<file path="src/rtl/fetch_stage_if.sv">
// Fetch-stage bundle: instruction-memory request/response, ID-side control and IF/ID outputs.
// master = fetch stage, slave = memory/decoder environment.
interface fetch_stage_if;
    logic        imem_req;
    logic [31:0] imem_addr;
    logic        imem_rvalid;
    logic [31:0] imem_rdata;
    logic        id_stall;
    logic        redirect_valid;
    logic [31:0] redirect_pc;
    logic        sleep_req;
    logic        irq_pending;
    logic [31:0] if_inst;
    logic [31:0] if_pc;
    logic        if_valid;

    modport master (
        output imem_req, imem_addr, if_inst, if_pc, if_valid,
        input  imem_rvalid, imem_rdata, id_stall, redirect_valid, redirect_pc,
               sleep_req, irq_pending
    );

    modport slave (
        input  imem_req, imem_addr, if_inst, if_pc, if_valid,
        output imem_rvalid, imem_rdata, id_stall, redirect_valid, redirect_pc,
               sleep_req, irq_pending
    );
endinterface

</file>
<file path="src/rtl/fetch_stage.sv">
// Instruction fetch: owns the PC, single-outstanding imem requests, IF/ID register, redirect and WFI sleep.
// Latency: request-to-IF/ID = memory latency + 1 cycle; one instruction per cycle with 1-cycle memory.
// Backpressure: id_stall holds IF/ID, a 1-entry skid absorbs the in-flight word. Optional: FETCH_PERF_EN.
module fetch_stage #(
    parameter logic [31:0] RESET_PC = 32'h0000_0000,
    parameter logic [31:0] NOP_INST = 32'h0000_0013
) (
    input  logic          clk,
    input  logic          rst,
    fetch_stage_if.master bus
`ifdef FETCH_PERF_EN
    ,
    output logic [31:0]   perf_bubble_cnt,
    output logic [31:0]   perf_sleep_cnt
`endif
);

    typedef enum logic [1:0] {FETCH, WAIT, DROP, SLEEP} state_t;

    state_t      state_q, state_d;
    logic [31:0] pc_q, pc_d;
    logic [31:0] req_pc_q;
    logic        skid_vld_q, skid_vld_d;
    logic [31:0] skid_inst_q, skid_pc_q;
    logic [31:0] if_inst_q, if_pc_q;
    logic        if_valid_q;
    logic        sleep_pend_q, sleep_pend_d;
    logic        resp, issue, load_skid;
    logic [31:0] redir_pc;

    always_comb begin
        redir_pc   = {bus.redirect_pc[31:2], 2'b00};
        resp       = (state_q == WAIT) && bus.imem_rvalid;
        skid_vld_d = skid_vld_q;
        load_skid  = 1'b0;
        if (bus.redirect_valid) begin
            skid_vld_d = 1'b0;
        end else if (resp && (bus.id_stall || skid_vld_q)) begin
            skid_vld_d = 1'b1;
            load_skid  = 1'b1;
        end else if (!bus.id_stall) begin
            skid_vld_d = 1'b0;
        end

        // Issue only if the word it will return has somewhere to land.
        issue = !rst && !bus.redirect_valid && !skid_vld_d &&
                ((state_q == FETCH) || resp);

        pc_d         = pc_q;
        state_d      = state_q;
        sleep_pend_d = sleep_pend_q;
        if (bus.redirect_valid) begin
            pc_d         = redir_pc;
            sleep_pend_d = bus.sleep_req;
            if (((state_q == WAIT) || (state_q == DROP)) && !bus.imem_rvalid)
                state_d = DROP;
            else
                state_d = bus.sleep_req ? SLEEP : FETCH;
        end else begin
            case (state_q)
                FETCH:   if (issue) state_d = WAIT;
                WAIT:    if (resp) state_d = issue ? WAIT : FETCH;
                DROP:    if (bus.imem_rvalid) state_d = sleep_pend_q ? SLEEP : FETCH;
                SLEEP:   if (bus.irq_pending) begin
                             state_d      = FETCH;
                             sleep_pend_d = 1'b0;
                         end
                default: state_d = FETCH;
            endcase
            if (issue) pc_d = pc_q + 32'd4;
        end
    end

    always_ff @(posedge clk) begin
        if (rst) begin
            state_q      <= FETCH;
            pc_q         <= RESET_PC;
            req_pc_q     <= RESET_PC;
            skid_vld_q   <= 1'b0;
            skid_inst_q  <= NOP_INST;
            skid_pc_q    <= 32'd0;
            if_inst_q    <= NOP_INST;
            if_pc_q      <= 32'd0;
            if_valid_q   <= 1'b0;
            sleep_pend_q <= 1'b0;
        end else begin
            state_q      <= state_d;
            pc_q         <= pc_d;
            sleep_pend_q <= sleep_pend_d;
            skid_vld_q   <= skid_vld_d;
            if (issue) req_pc_q <= pc_q;
            if (load_skid) begin
                skid_inst_q <= bus.imem_rdata;
                skid_pc_q   <= req_pc_q;
            end
            if (bus.redirect_valid) begin
                if_inst_q  <= NOP_INST;
                if_valid_q <= 1'b0;
            end else if (!bus.id_stall) begin
                if (skid_vld_q) begin
                    if_inst_q  <= skid_inst_q;
                    if_pc_q    <= skid_pc_q;
                    if_valid_q <= 1'b1;
                end else if (resp) begin
                    if_inst_q  <= bus.imem_rdata;
                    if_pc_q    <= req_pc_q;
                    if_valid_q <= 1'b1;
                end else begin
                    if_inst_q  <= NOP_INST;
                    if_valid_q <= 1'b0;
                end
            end
        end
    end

    assign bus.imem_req  = issue;
    assign bus.imem_addr = pc_q;
    assign bus.if_inst   = if_inst_q;
    assign bus.if_pc     = if_pc_q;
    assign bus.if_valid  = if_valid_q;

`ifdef FETCH_PERF_EN
    logic if_bubble;
    assign if_bubble = !bus.redirect_valid && !bus.id_stall && !skid_vld_q && !resp;

    always_ff @(posedge clk) begin
        if (rst) begin
            perf_bubble_cnt <= 32'd0;
            perf_sleep_cnt  <= 32'd0;
        end else begin
            if (if_bubble && (perf_bubble_cnt != 32'hFFFF_FFFF))
                perf_bubble_cnt <= perf_bubble_cnt + 32'd1;
            if ((state_q == SLEEP) && (perf_sleep_cnt != 32'hFFFF_FFFF))
                perf_sleep_cnt <= perf_sleep_cnt + 32'd1;
        end
    end
`endif

endmodule

</file>
<file path="src/flat_wrapper.sv">
// flat-port wrapper written by rule: the top's interface ports become plain ports
module fetch_stage_flat 
#(
    parameter logic [31:0] RESET_PC = 32'h0000_0000,
    parameter logic [31:0] NOP_INST = 32'h0000_0013
)
  (clk, rst, bus_imem_req, bus_imem_addr, bus_if_inst, bus_if_pc, bus_if_valid, bus_imem_rvalid, bus_imem_rdata, bus_id_stall, bus_redirect_valid, bus_redirect_pc, bus_sleep_req, bus_irq_pending);
  fetch_stage_if bus_i ();
  input  logic clk;
  input  logic rst;
  output wire logic [$bits(bus_i.imem_req)-1:0] bus_imem_req;
  output wire logic [$bits(bus_i.imem_addr)-1:0] bus_imem_addr;
  output wire logic [$bits(bus_i.if_inst)-1:0] bus_if_inst;
  output wire logic [$bits(bus_i.if_pc)-1:0] bus_if_pc;
  output wire logic [$bits(bus_i.if_valid)-1:0] bus_if_valid;
  input wire logic [$bits(bus_i.imem_rvalid)-1:0] bus_imem_rvalid;
  input wire logic [$bits(bus_i.imem_rdata)-1:0] bus_imem_rdata;
  input wire logic [$bits(bus_i.id_stall)-1:0] bus_id_stall;
  input wire logic [$bits(bus_i.redirect_valid)-1:0] bus_redirect_valid;
  input wire logic [$bits(bus_i.redirect_pc)-1:0] bus_redirect_pc;
  input wire logic [$bits(bus_i.sleep_req)-1:0] bus_sleep_req;
  input wire logic [$bits(bus_i.irq_pending)-1:0] bus_irq_pending;
  assign bus_imem_req = bus_i.imem_req;
  assign bus_imem_addr = bus_i.imem_addr;
  assign bus_if_inst = bus_i.if_inst;
  assign bus_if_pc = bus_i.if_pc;
  assign bus_if_valid = bus_i.if_valid;
  assign bus_i.imem_rvalid = bus_imem_rvalid;
  assign bus_i.imem_rdata = bus_imem_rdata;
  assign bus_i.id_stall = bus_id_stall;
  assign bus_i.redirect_valid = bus_redirect_valid;
  assign bus_i.redirect_pc = bus_redirect_pc;
  assign bus_i.sleep_req = bus_sleep_req;
  assign bus_i.irq_pending = bus_irq_pending;
  fetch_stage #(.RESET_PC(RESET_PC), .NOP_INST(NOP_INST)) u_core (.clk(clk), .rst(rst), .bus(bus_i));
endmodule
</file>
<file path="config.mk">
export PLATFORM = asap7
export DESIGN_NAME = fetch_stage_flat
export DESIGN_NICKNAME = d
export VERILOG_FILES = /design/src/rtl/fetch_stage_if.sv /design/src/rtl/fetch_stage.sv /design/src/flat_wrapper.sv
export SDC_FILE = /design/constraint.sdc
export NUM_CORES = 1
export LEC_CHECK = 0
export BUFFER_PORTS_ARGS = -buffer_cell BUFx2_ASAP7_75t_R
export CORE_UTILIZATION = 50
export CORNER = TC
export CTS_CLUSTER_SIZE = 10
export DETAILED_ROUTE_END_ITERATION = 16
export PLACE_DENSITY = 0.73
export SLEW_MARGIN = 20
export SYNTH_ARGS = -nofsm -noshare
export SYNTH_HDL_FRONTEND = slang
export SYNTH_SLANG_ARGS = --single-unit
</file>
<file path="constraint.sdc">
# times in ps, capacitances in fF
create_clock -name clk -period 760 [get_ports clk]
set_clock_uncertainty 10 [all_clocks]
set_input_delay 38 -clock clk [delete_from_list [all_inputs] [get_ports clk]]
set_output_delay 38 -clock clk [all_outputs]
set_load 2 [all_outputs]
</file>
==> results of run 1 <==
## sequential cells by signal, summed over array words and instances (netlist names)
register              flops
u_core.req_pc_q          30
u_core.skid_inst_q       32
u_core.skid_vld_q         1
u_core.sleep_pend_q       1
u_core.bus.if_pc         30
u_core.bus.if_inst       32
u_core.skid_pc_q         30
u_core.bus.if_valid       1
u_core.state_q            2
u_core.bus.imem_addr     30
## cell type report
type	instances	area, sq um	area share, %
Clock inverter	9	1.91	1.25
Tie cell	4	0.175	0.114
Inverter	175	7.71	5.04
Clock buffer	22	4.49	2.94
Timing Repair Buffer	274	20.4	13.3
Tap cell	118	3.44	2.25
Multi-Input combinational cell	539	59.7	39.0
Sequential cell	189	55.1	36.0
## synth_stat cells, types with 11 or more instances
library cell / count / share of area, %
AO221x1: 32 / 3.6
OA21x2: 19 / 1.5
AND2x2: 16 / 1.1
OR2x2: 66 / 4.5
OA211x2: 153 / 14
AOI21x1: 11 / 0.99
AO32x1: 17 / 1.5
AO21x1: 31 / 2.1
INVx1: 174 / 5.9
NAND2x1: 66 / 4.5
OR4x1: 11 / 0.87
OR3x1: 23 / 1.6
NOR2x1: 16 / 1.1
DFFHQNx1: 189 / 43
AOI211x1: 36 / 4.9
BUFx2: 79 / 4.5
## metal layers
metal  share of wire, %  routed length (um)
M2                   43                1170
M3                   45                1230
M4                  8.8                 238
M5                  2.9                  78
M6                    0                   0
M7                    0                   0
## stage by stage
stage          setup slack, ps  utilization [%]  instance area (sq um)  hold slack, ps
5_1_grt                    178             60.1                    153            1.20
3_5_place_dp               251             54.6                    139            46.8
2_1_floorplan              409                -                    129            32.7
6_report                   201             60.1                    153            1.95
3_3_place_gp               254             54.6                    139            47.6
4_1_cts                    199             59.9                    153           0.622
## worst paths after layout
check,startpoint,endpoint,slack [ps],cells past startpoint
setup / recovery,u_core.state_q[0]$_SDFFE_PP0P_,bus_imem_req,201,6
hold / removal,bus_redirect_pc[6],u_core.bus.imem_addr[6]$_SDFFE_PP0P_,2,5
setup reg to reg,u_core.state_q[0]$_SDFFE_PP0P_,u_core.bus.imem_addr[13]$_SDFFE_PP0P_,284,7
hold reg to reg,u_core.bus.imem_addr[7]$_SDFFE_PP0P_,u_core.req_pc_q[7]$_SDFFE_PP0P_,47,1
## power by group
group	internal (mW)	switching, mW	leakage [nW]	total (mW)
logic	0.0543	0.0576	90.6	0.112
clock network	0.132	0.118	8.11	0.250
registers	0.320	0.0148	41.9	0.335
## repair_timing
action | CTS | global route
hold buffers | 99 | 1
setup buffers | 0 | 0
endpoints found under the hold margin | 86 | 1
## critical path, cell delays in order, from the launching register on
cell and delay (ps):
DFFHQNx1 93, INVx1 43, AO21x1 41, AO211x2 56
INVx2 82, BUFx3 63, BUFx2 36
## cell usage in the layout, fill, tap and decap left out, types with 6 or more instances in the layout
cell type,n
AO221x1,32
AO22x1,6
NOR2x1,16
AND2x2,16
BUFx3,8
AO32x1,17
AO21x1,31
OA21x2,19
OR4x1,11
NAND2x1,66
OAI21x1,6
OA211x2,153
OR3x1,23
DFFHQNx1,189
AOI21x1,11
INVx1,171
BUFx10,19
BUFx2,263
AOI211x1,36
OR2x2,66
AND3x1,10
## kinds of logic after synthesis
logic type	count (synthesis)	synth area share [%]
XOR/XNOR	6	0.769
flip-flops	189	42.7
AO/OA/AOI/OAI	320	30.8
AND/OR/NAND/NOR	213	14.7
other	1	0.0339
buffers and inverters	261	11.0
==> results_dict.tcl, run 1 <==
set metrics [dict create \
    dp_hpwl_um 1760 \
    placedCellCount 1197 \
    die_area_sq_um 326 \
    synth.distinct_cells 34 \
    leakagePower_nw 141 \
    nets 1271 \
    finalPower_uw 696 \
    m3_usage_pct 18.7 \
    avgSynthCellArea_sq_um 0.130 \
    crit_path_max_fanout 34 \
    die-width_um 18.1 \
    endpoint_kind "output pin" \
    cp-start-kind "register" \
    maxSlewViolCount 0 \
    fillers 1313 \
    clockBufferDepth 2 \
    routed_wl_um 2720 \
    cts.repair.resized 0 \
    wl_per_cell_um 2.04 \
    num_vias 9761 \
    fmax_ghz 1.79 \
    fin_crit_ps 559 \
    start_util_pct 50.7 \
    fin_crit_sh_pct 73.5 \
    syn_inst 990 \
    synth-main-ff-cell "DFFHQNx1" \
    cp_data_arrival_time_ps 511 \
    vdd.ir_drop.worst_mv 1.78 \
    synth-seq-area-share_pct 42.7 \
    ios 169 \
    cts_sinks 189 \
    htreeDepth 4 \
    core_sq_um 255 \
    worstHoldPathType "in -> reg" \
    insertion_delay_ps 87 \
    relSlewSlack_pct 22.8 \
    ys_ff_latch 189 \
    grt_use_m4_pct 2.63 \
    cts_root_buf "BUFx4" \
    overflow 0 \
    antenna_cells 0 \
    status "complete, no violations" \
    cts_tree "built" \
    worstSetupPathType "reg -> out" \
    rsz0062_at_grt "no" \
    cts_buffers 17 \
    setup-violations-final 0 \
    hold_violations 0 \
    drive_above_1_share_pct 47.2 \
    powerDensity_mw_per_mm2 4550 \
    drt-initial-drc-count 301 \
    cts.clk_slew.worst_paths_ps 18 \
    rows 59 \
    use_m2_pct 25.8 \
    gp_congestion 0.543 \
    port_buffers 162 \
    ys_warn_count 1 \
    grt_max_degree 63 \
    grt_pass1_vias 8990 \
    setup_tns_ps 0 \
    avgViaCountPerCell 7.34 \
    final_cells 1330 \
    drc 0 \
    max_cap_violations 0 \
    grt_most_used_layer "M2" \
    syn_to_final_growth_pct 18.5 \
    grt_use_total_pct 10.1 \
    grt_pass1_wl_um 4370 \
    dr.pass1.iters 4 \
    drtAntennaViolNets 0 \
    tightestPinTransition_ps 247 \
    async_reset_ff_share_pct 0 \
    fp.dieH_um 18.1 \
    crit_required_ps 712 \
    mappedNetlistArea_sq_um 129 \
]
Power figures use the tool's default switching activity.
==> inputs of run 2 (changes only) <==
Settings changed: PLACE_DENSITY 0.73 to 0.76.
Clock period 760 ps to 448 ps, I/O delays scaled along.
==> results_dict.tcl, run 2 (synthesis gave the netlist of run 1 again) <==
set metrics [dict create \
    insertion_delay_ps 86 \
    grt_pass1_vias 9494 \
    ios 169 \
    cp_data_arrival_time_ps 385 \
    leakagePower_nw 147 \
    fillers 1308 \
    clkPwrFrac_pct 33.3 \
    crit_path_max_incr_delay_ps 86 \
    crit_chain "INVx1 -> AO21x1 -> AO211x2 -> INVx2 -> BUFx6f -> BUFx2" \
    rows 59 \
    worstHoldPathType "in -> reg" \
    vdd.ir_drop.worst_mv 2.51 \
    start_util_pct 50.7 \
    finalPower_mw 1.16 \
    power_frac_seq_pct 49.0 \
    placedCellCount 1205 \
    overflow 0 \
    dp_hpwl_um 1780 \
    switching_share_pct 28.1 \
    endpoint_kind "output pin" \
    grt_max_degree 94 \
    avgViaCountPerCell 7.15 \
    worstSetupPathType "reg -> out" \
    setup-violations-final 0 \
    powerDensity_mw_per_mm2 7280 \
    crit_slowest_cell "DFFHQNx2" \
    nets 1362 \
    drc 0 \
    layout_common_cells "348 x BUFx2, 188 x DFFHQNx1, 171 x INVx1" \
    grt_use_total_pct 10.4 \
    crit_required_ps 416 \
    cts_tree "built" \
    cts.clk_slew.worst_paths_ps 18 \
    cp-start-kind "register" \
    rsz0062_at_grt "no" \
    grt_pass1_wl_um 4500 \
    drtAntennaViolNets 0 \
    routed_wl_um 2820 \
    cts_buffers 17 \
    core_sq_um 255 \
    place_area_sq_um 140 \
    routed-wl-m3_um 1320 \
    fin_crit_sh_pct 93.2 \
    dr_wl_m4_um 287 \
    crit_path_max_fanout 43 \
    status "complete, no violations" \
    fin_crit_ps 418 \
    port_buffers 162 \
    relSlewSlack_pct 35.0 \
    cts_sinks 189 \
    drt-initial-drc-count 413 \
    syn_to_final_growth_pct 23.4 \
    htreeDepth 4 \
    max_cap_violations 0 \
    clockBufferDepth 2 \
    antenna_cells 0 \
    postLayoutCellArea_sq_um 159 \
    p_int_uw 834 \
    fp.dieH_um 18.1 \
    maxSlewViolCount 0 \
    tightestPinTransition_ps 208 \
    setup_tns_ps 0 \
    cts_setup_buffers 0 \
    final_cells 1421 \
    final_common_cell "BUFx2" \
    switching_power_uw 326 \
    wl_m2_um 1120 \
    fmax_ghz 2.39 \
    wl_per_cell_um 1.99 \
    dr.pass1.iters 4 \
    cts_root_buf "BUFx4" \
    die-width_um 18.1 \
    num_vias 10200 \
    combinationalPowerShare_pct 17.7 \
    die_area_sq_um 326 \
    hold_violations 0 \
    drive_above_1_share_pct 51.0 \
    gp_congestion 0.546 \
]
## run 2: changes by cell type in the layout (fill, tap and decap cells not counted), moves of 2 or more
cell          change
BUFx2            +85
BUFx10            -2
CKINVDCx6p67      -2
BUFx3             +7
CKINVDCx5p33      +3
## run 2: worst max-delay path: cells and delay by family (launching register included)
family | cells | cell delay [ps]
AO/OA/AOI/OAI | 2 | 70
buffers and inverters | 4 | 133
flip-flops | 1 | 86
## run 2: cell type report
class / instances / area (sq um) / area share, %
Multi-Input combinational cell: 539 / 59.7 / 37.5
Clock buffer: 20 / 3.76 / 2.36
Sequential cell: 189 / 55.1 / 34.6
Inverter: 175 / 7.71 / 4.85
Tie cell: 4 / 0.175 / 0.110
Tap cell: 118 / 3.44 / 2.16
Clock inverter: 11 / 2.23 / 1.40
Timing Repair Buffer: 365 / 27.0 / 17.0
## run 2: repair_timing
| item | 4_1_cts | 5_1_grt |
|---|---|---|
| endpoints found under the setup margin | 0 | 1 |
| resized for setup | 0 | 1 |
| endpoints found under the hold margin | 122 | 17 |
| hold buffers | 168 | 17 |
## run 2: worst paths after layout
check,from,to,slack (ps),depth (start not counted)
max,u_core.state_q[0]$_SDFFE_PP0P_,bus_imem_req,30,6
min,bus_imem_rdata[0],u_core.skid_inst_q[0]$_SDFFE_PP1P_,5,6
max reg2reg,u_core.bus.imem_addr[3]$_SDFFE_PP0P_,u_core.bus.imem_addr[31]$_SDFFE_PP0P_,53,7
min reg2reg,u_core.bus.imem_addr[19]$_SDFFE_PP0P_,u_core.req_pc_q[19]$_SDFFE_PP0P_,47,1
## run 2: metrics by stage
step / utilization (%) / hold WS [ps] / setup WS, ps
floorplan: - / 17.1 / 96.6
global placement: 54.9 / 35.9 / 79.1
detailed placement: 54.9 / 36.1 / 75.6
CTS: 62.0 / 0.0227 / 18.2
global route: 62.5 / 0.821 / 14.5
finish: 62.5 / 5.15 / 30.4
## run 2: per-layer routing
layer  track usage (%)  part of all wire (%)
M2                25.7                    40
M3                19.9                    47
M4                3.01                    10
M5                2.45                   3.5
M6                   0                     0
M7                   0                     0
## run 2: power by group through the flow
stage | Combinational [mW] | Sequential [mW] | Clock (mW)
final | 0.205 | 0.568 | 0.386
after global routing | 0.215 | 0.569 | 0.404
after CTS | 0.202 | 0.568 | 0.391
after detailed placement | 0.175 | 0.586 | 0
after global placement | 0.174 | 0.586 | 0
after floorplan | 0.143 | 0.579 | 0
==> inputs of run 3 (changes only) <==
Settings changed: ABC_AREA from default to 1, GPL_ROUTABILITY_DRIVEN from default to 0, PLACE_DENSITY 0.76 to 0.73.
Clock period 448 ps to 520 ps, I/O delays scaled along.
==> results_dict.tcl, run 3 <==
set metrics [dict create \
    status "complete, no violations" \
    relSlewSlack_pct 33.3 \
    layout_common_cells "367 x BUFx2, 189 x DFFHQNx1, 149 x INVx1" \
    cts_root_buf "BUFx4" \
    ios 169 \
    fp.dieH_um 18.8 \
    drt-initial-drc-count 203 \
    port_buffers 162 \
    mappedNetlistArea_sq_um 140 \
    cts_sinks 189 \
    synthMostInstantiatedCell "DFFHQNx1" \
    overflow 0 \
    cp_data_arrival_time_ps 525 \
    synth-seq-area-share_pct 39.2 \
    start_util_pct 51.1 \
    avgViaCountPerCell 6.82 \
    crit_required_ps 576 \
    path_delay_family "buffers and inverters" \
    crit_slowest_cell "INVx2" \
    cts_buffers 17 \
    dr.pass1.iters 4 \
    antenna_cells 0 \
    fin_crit_ps 469 \
    clkPwrFrac_pct 36.1 \
    cts.clk_slew.worst_paths_ps 21 \
    switching_share_pct 30.0 \
    grt_pass1_wl_um 4710 \
    synth-main-ff-cell "DFFHQNx1" \
    drc 0 \
    async_reset_ff_share_pct 0 \
    ys_warn_count 1 \
    max_cap_violations 0 \
    num_vias 10600 \
    synth.distinct_cells 29 \
    crit_path_max_incr_delay_ps 86 \
    ys_ff_latch 189 \
    avgSynthCellArea_sq_um 0.127 \
    combinationalPowerShare_pct 17.2 \
    fmax_ghz 2.13 \
    core_sq_um 275 \
    wl_per_cell_um 1.89 \
    vdd.ir_drop.worst_mv 3.29 \
    powerDensity_mw_per_mm2 5950 \
    final_cells 1557 \
    endpoint_kind "register" \
    grt_max_degree 122 \
    die-width_um 18.8 \
    htreeDepth 4 \
    cts_tree "built" \
    routed_wl_um 2950 \
    syn_to_final_growth_pct 23.3 \
    drive_above_1_share_pct 39.0 \
    pre_cts_ws_ps 63.4 \
    worstSetupPathType "reg -> reg" \
    fin_crit_sh_pct 90.1 \
    rows 61 \
    cp-start-kind "register" \
    setup_slack_ps 51.4 \
    p_int_uw 721 \
    power_frac_seq_pct 46.6 \
    dp_hpwl_um 1880 \
    final_common_cell "BUFx2" \
    path_buf_inv 3 \
    clockBufferDepth 2 \
    synthTopCellsByCount "189 x DFFHQNx1, 150 x INVx1, 140 x AOI21x1, 131 x AO21x1, 81 x NAND2x1" \
    maxSlewViolCount 0 \
    die_area_sq_um 352 \
    synth_top_area_share_pct 39.2 \
    yosysTopAreaCell "DFFHQNx1" \
    grt_pass1_vias 9944 \
    syn_inst 1102 \
    insertion_delay_ps 89 \
    yosys-top-cells-area "DFFHQNx1 39%, AOI21x1 12%, AO21x1 8.2%" \
    crit_path_max_fanout 58 \
    grt_use_total_pct 10.2 \
    crit_chain "INVx1 -> NAND3x1 -> OAI21x1 -> NOR3x2 -> BUFx6f -> INVx2 -> OR3x1 -> AOI21x1" \
    hold_violations 0 \
    rsz0062_at_grt "no" \
    worstHoldPathType "in -> reg" \
    setup_tns_ps 0 \
    drtAntennaViolNets 0 \
    leakagePower_nw 150 \
    tightestPinTransition_ps 213 \
    cts.repair.resized 0 \
    placedCellCount 1319 \
    nets 1493 \
    setup-violations-final 0 \
    switching_power_uw 309 \
]
run 3: cell types whose count changed after synthesis, sizes merged, moves of 29 or more:
cell	previous run	this run
AO21	31	131
AOI221	0	29
NOR2	16	54
AO221	32	0
OA211	153	33
OR2	66	35
AOI21	11	140
AOI211	36	1
run 3: worst register-to-register path, delay by kind of cell (launching register included):
family | cells | stage delay (ps)
buf+inv | 3 | 163
compound gates | 2 | 61
simple gates | 3 | 149
flops | 1 | 65
run 3: path summary, 6_finish.rpt:
path	end	slack, ps	start	cells past startpoint
worst max-delay path	u_core.bus.imem_addr[16]$_SDFFE_PP0P_	51	u_core.state_q[0]$_SDFFE_PP0P_	8
worst max register to register	u_core.bus.imem_addr[16]$_SDFFE_PP0P_	51	u_core.state_q[0]$_SDFFE_PP0P_	8
worst min register to register	u_core.skid_pc_q[13]$_SDFFE_PP0P_	41	u_core.skid_pc_q[13]$_SDFFE_PP0P_	1
worst min-delay path	u_core.bus.if_inst[7]$_SDFFE_PP0N_	3	bus_imem_rdata[7]	6
run 3: logic make-up (layout without fill, tap and decap cells):
kind of cell / after synthesis / after routing / share of synthesized area, %
flops: 189 / 189 / 39.2
simple gates: 266 / 266 / 18.1
xor+xnor: 10 / 10 / 1.14
other cells: 1 / 4 / 0.0311
compound gates: 398 / 398 / 32.0
buf+inv: 238 / 568 / 9.51
run 3: power by group through the flow:
stage | Combinational, mW | Clock (mW) | Sequential (mW)
global placement | 0.149 | 0 | 0.497
detailed placement | 0.150 | 0 | 0.497
floorplan | 0.126 | 0 | 0.493
CTS | 0.175 | 0.375 | 0.481
finish | 0.178 | 0.372 | 0.480
global route | 0.187 | 0.387 | 0.481
run 3: timing repair:
action / in CTS / in global routing
setup buffers: 0 / 0
endpoints found under the hold margin: 99 / 11
hold buffers: 195 / 11
run 3: metal layers:
metal	global-route usage, %	wire, um	part of all wire [%]
M7	0	0	0
M6	0	0	0
M5	2.45	95	3.2
M4	3.00	261	8.9
M3	19.5	1380	47
M2	25.1	1210	41
run 3: per-stage QoR:
stage	hold WS [ps]	instance area (sq um)	total power, mW	utilization, %
4_1_cts	0.0770	172	1.03	62.7
6_report	2.69	173	1.03	63.0
2_1_floorplan	23.5	141	0.618	-
3_5_place_dp	41.6	151	0.647	54.9
5_1_grt	0.249	173	1.05	63.0
3_3_place_gp	41.2	151	0.646	54.9
run 3: area by class of cell:
class | instances | area, sq um
timing repair buffer | 382 | 28.3
sequential | 189 | 55.1
inverter | 154 | 6.84
multi-input combinational | 674 | 72.0
fill | 1347 | 102
clock inverter | 14 | 3.41
clock buffer | 18 | 3.81
tie | 4 | 0.175
tap | 122 | 3.56
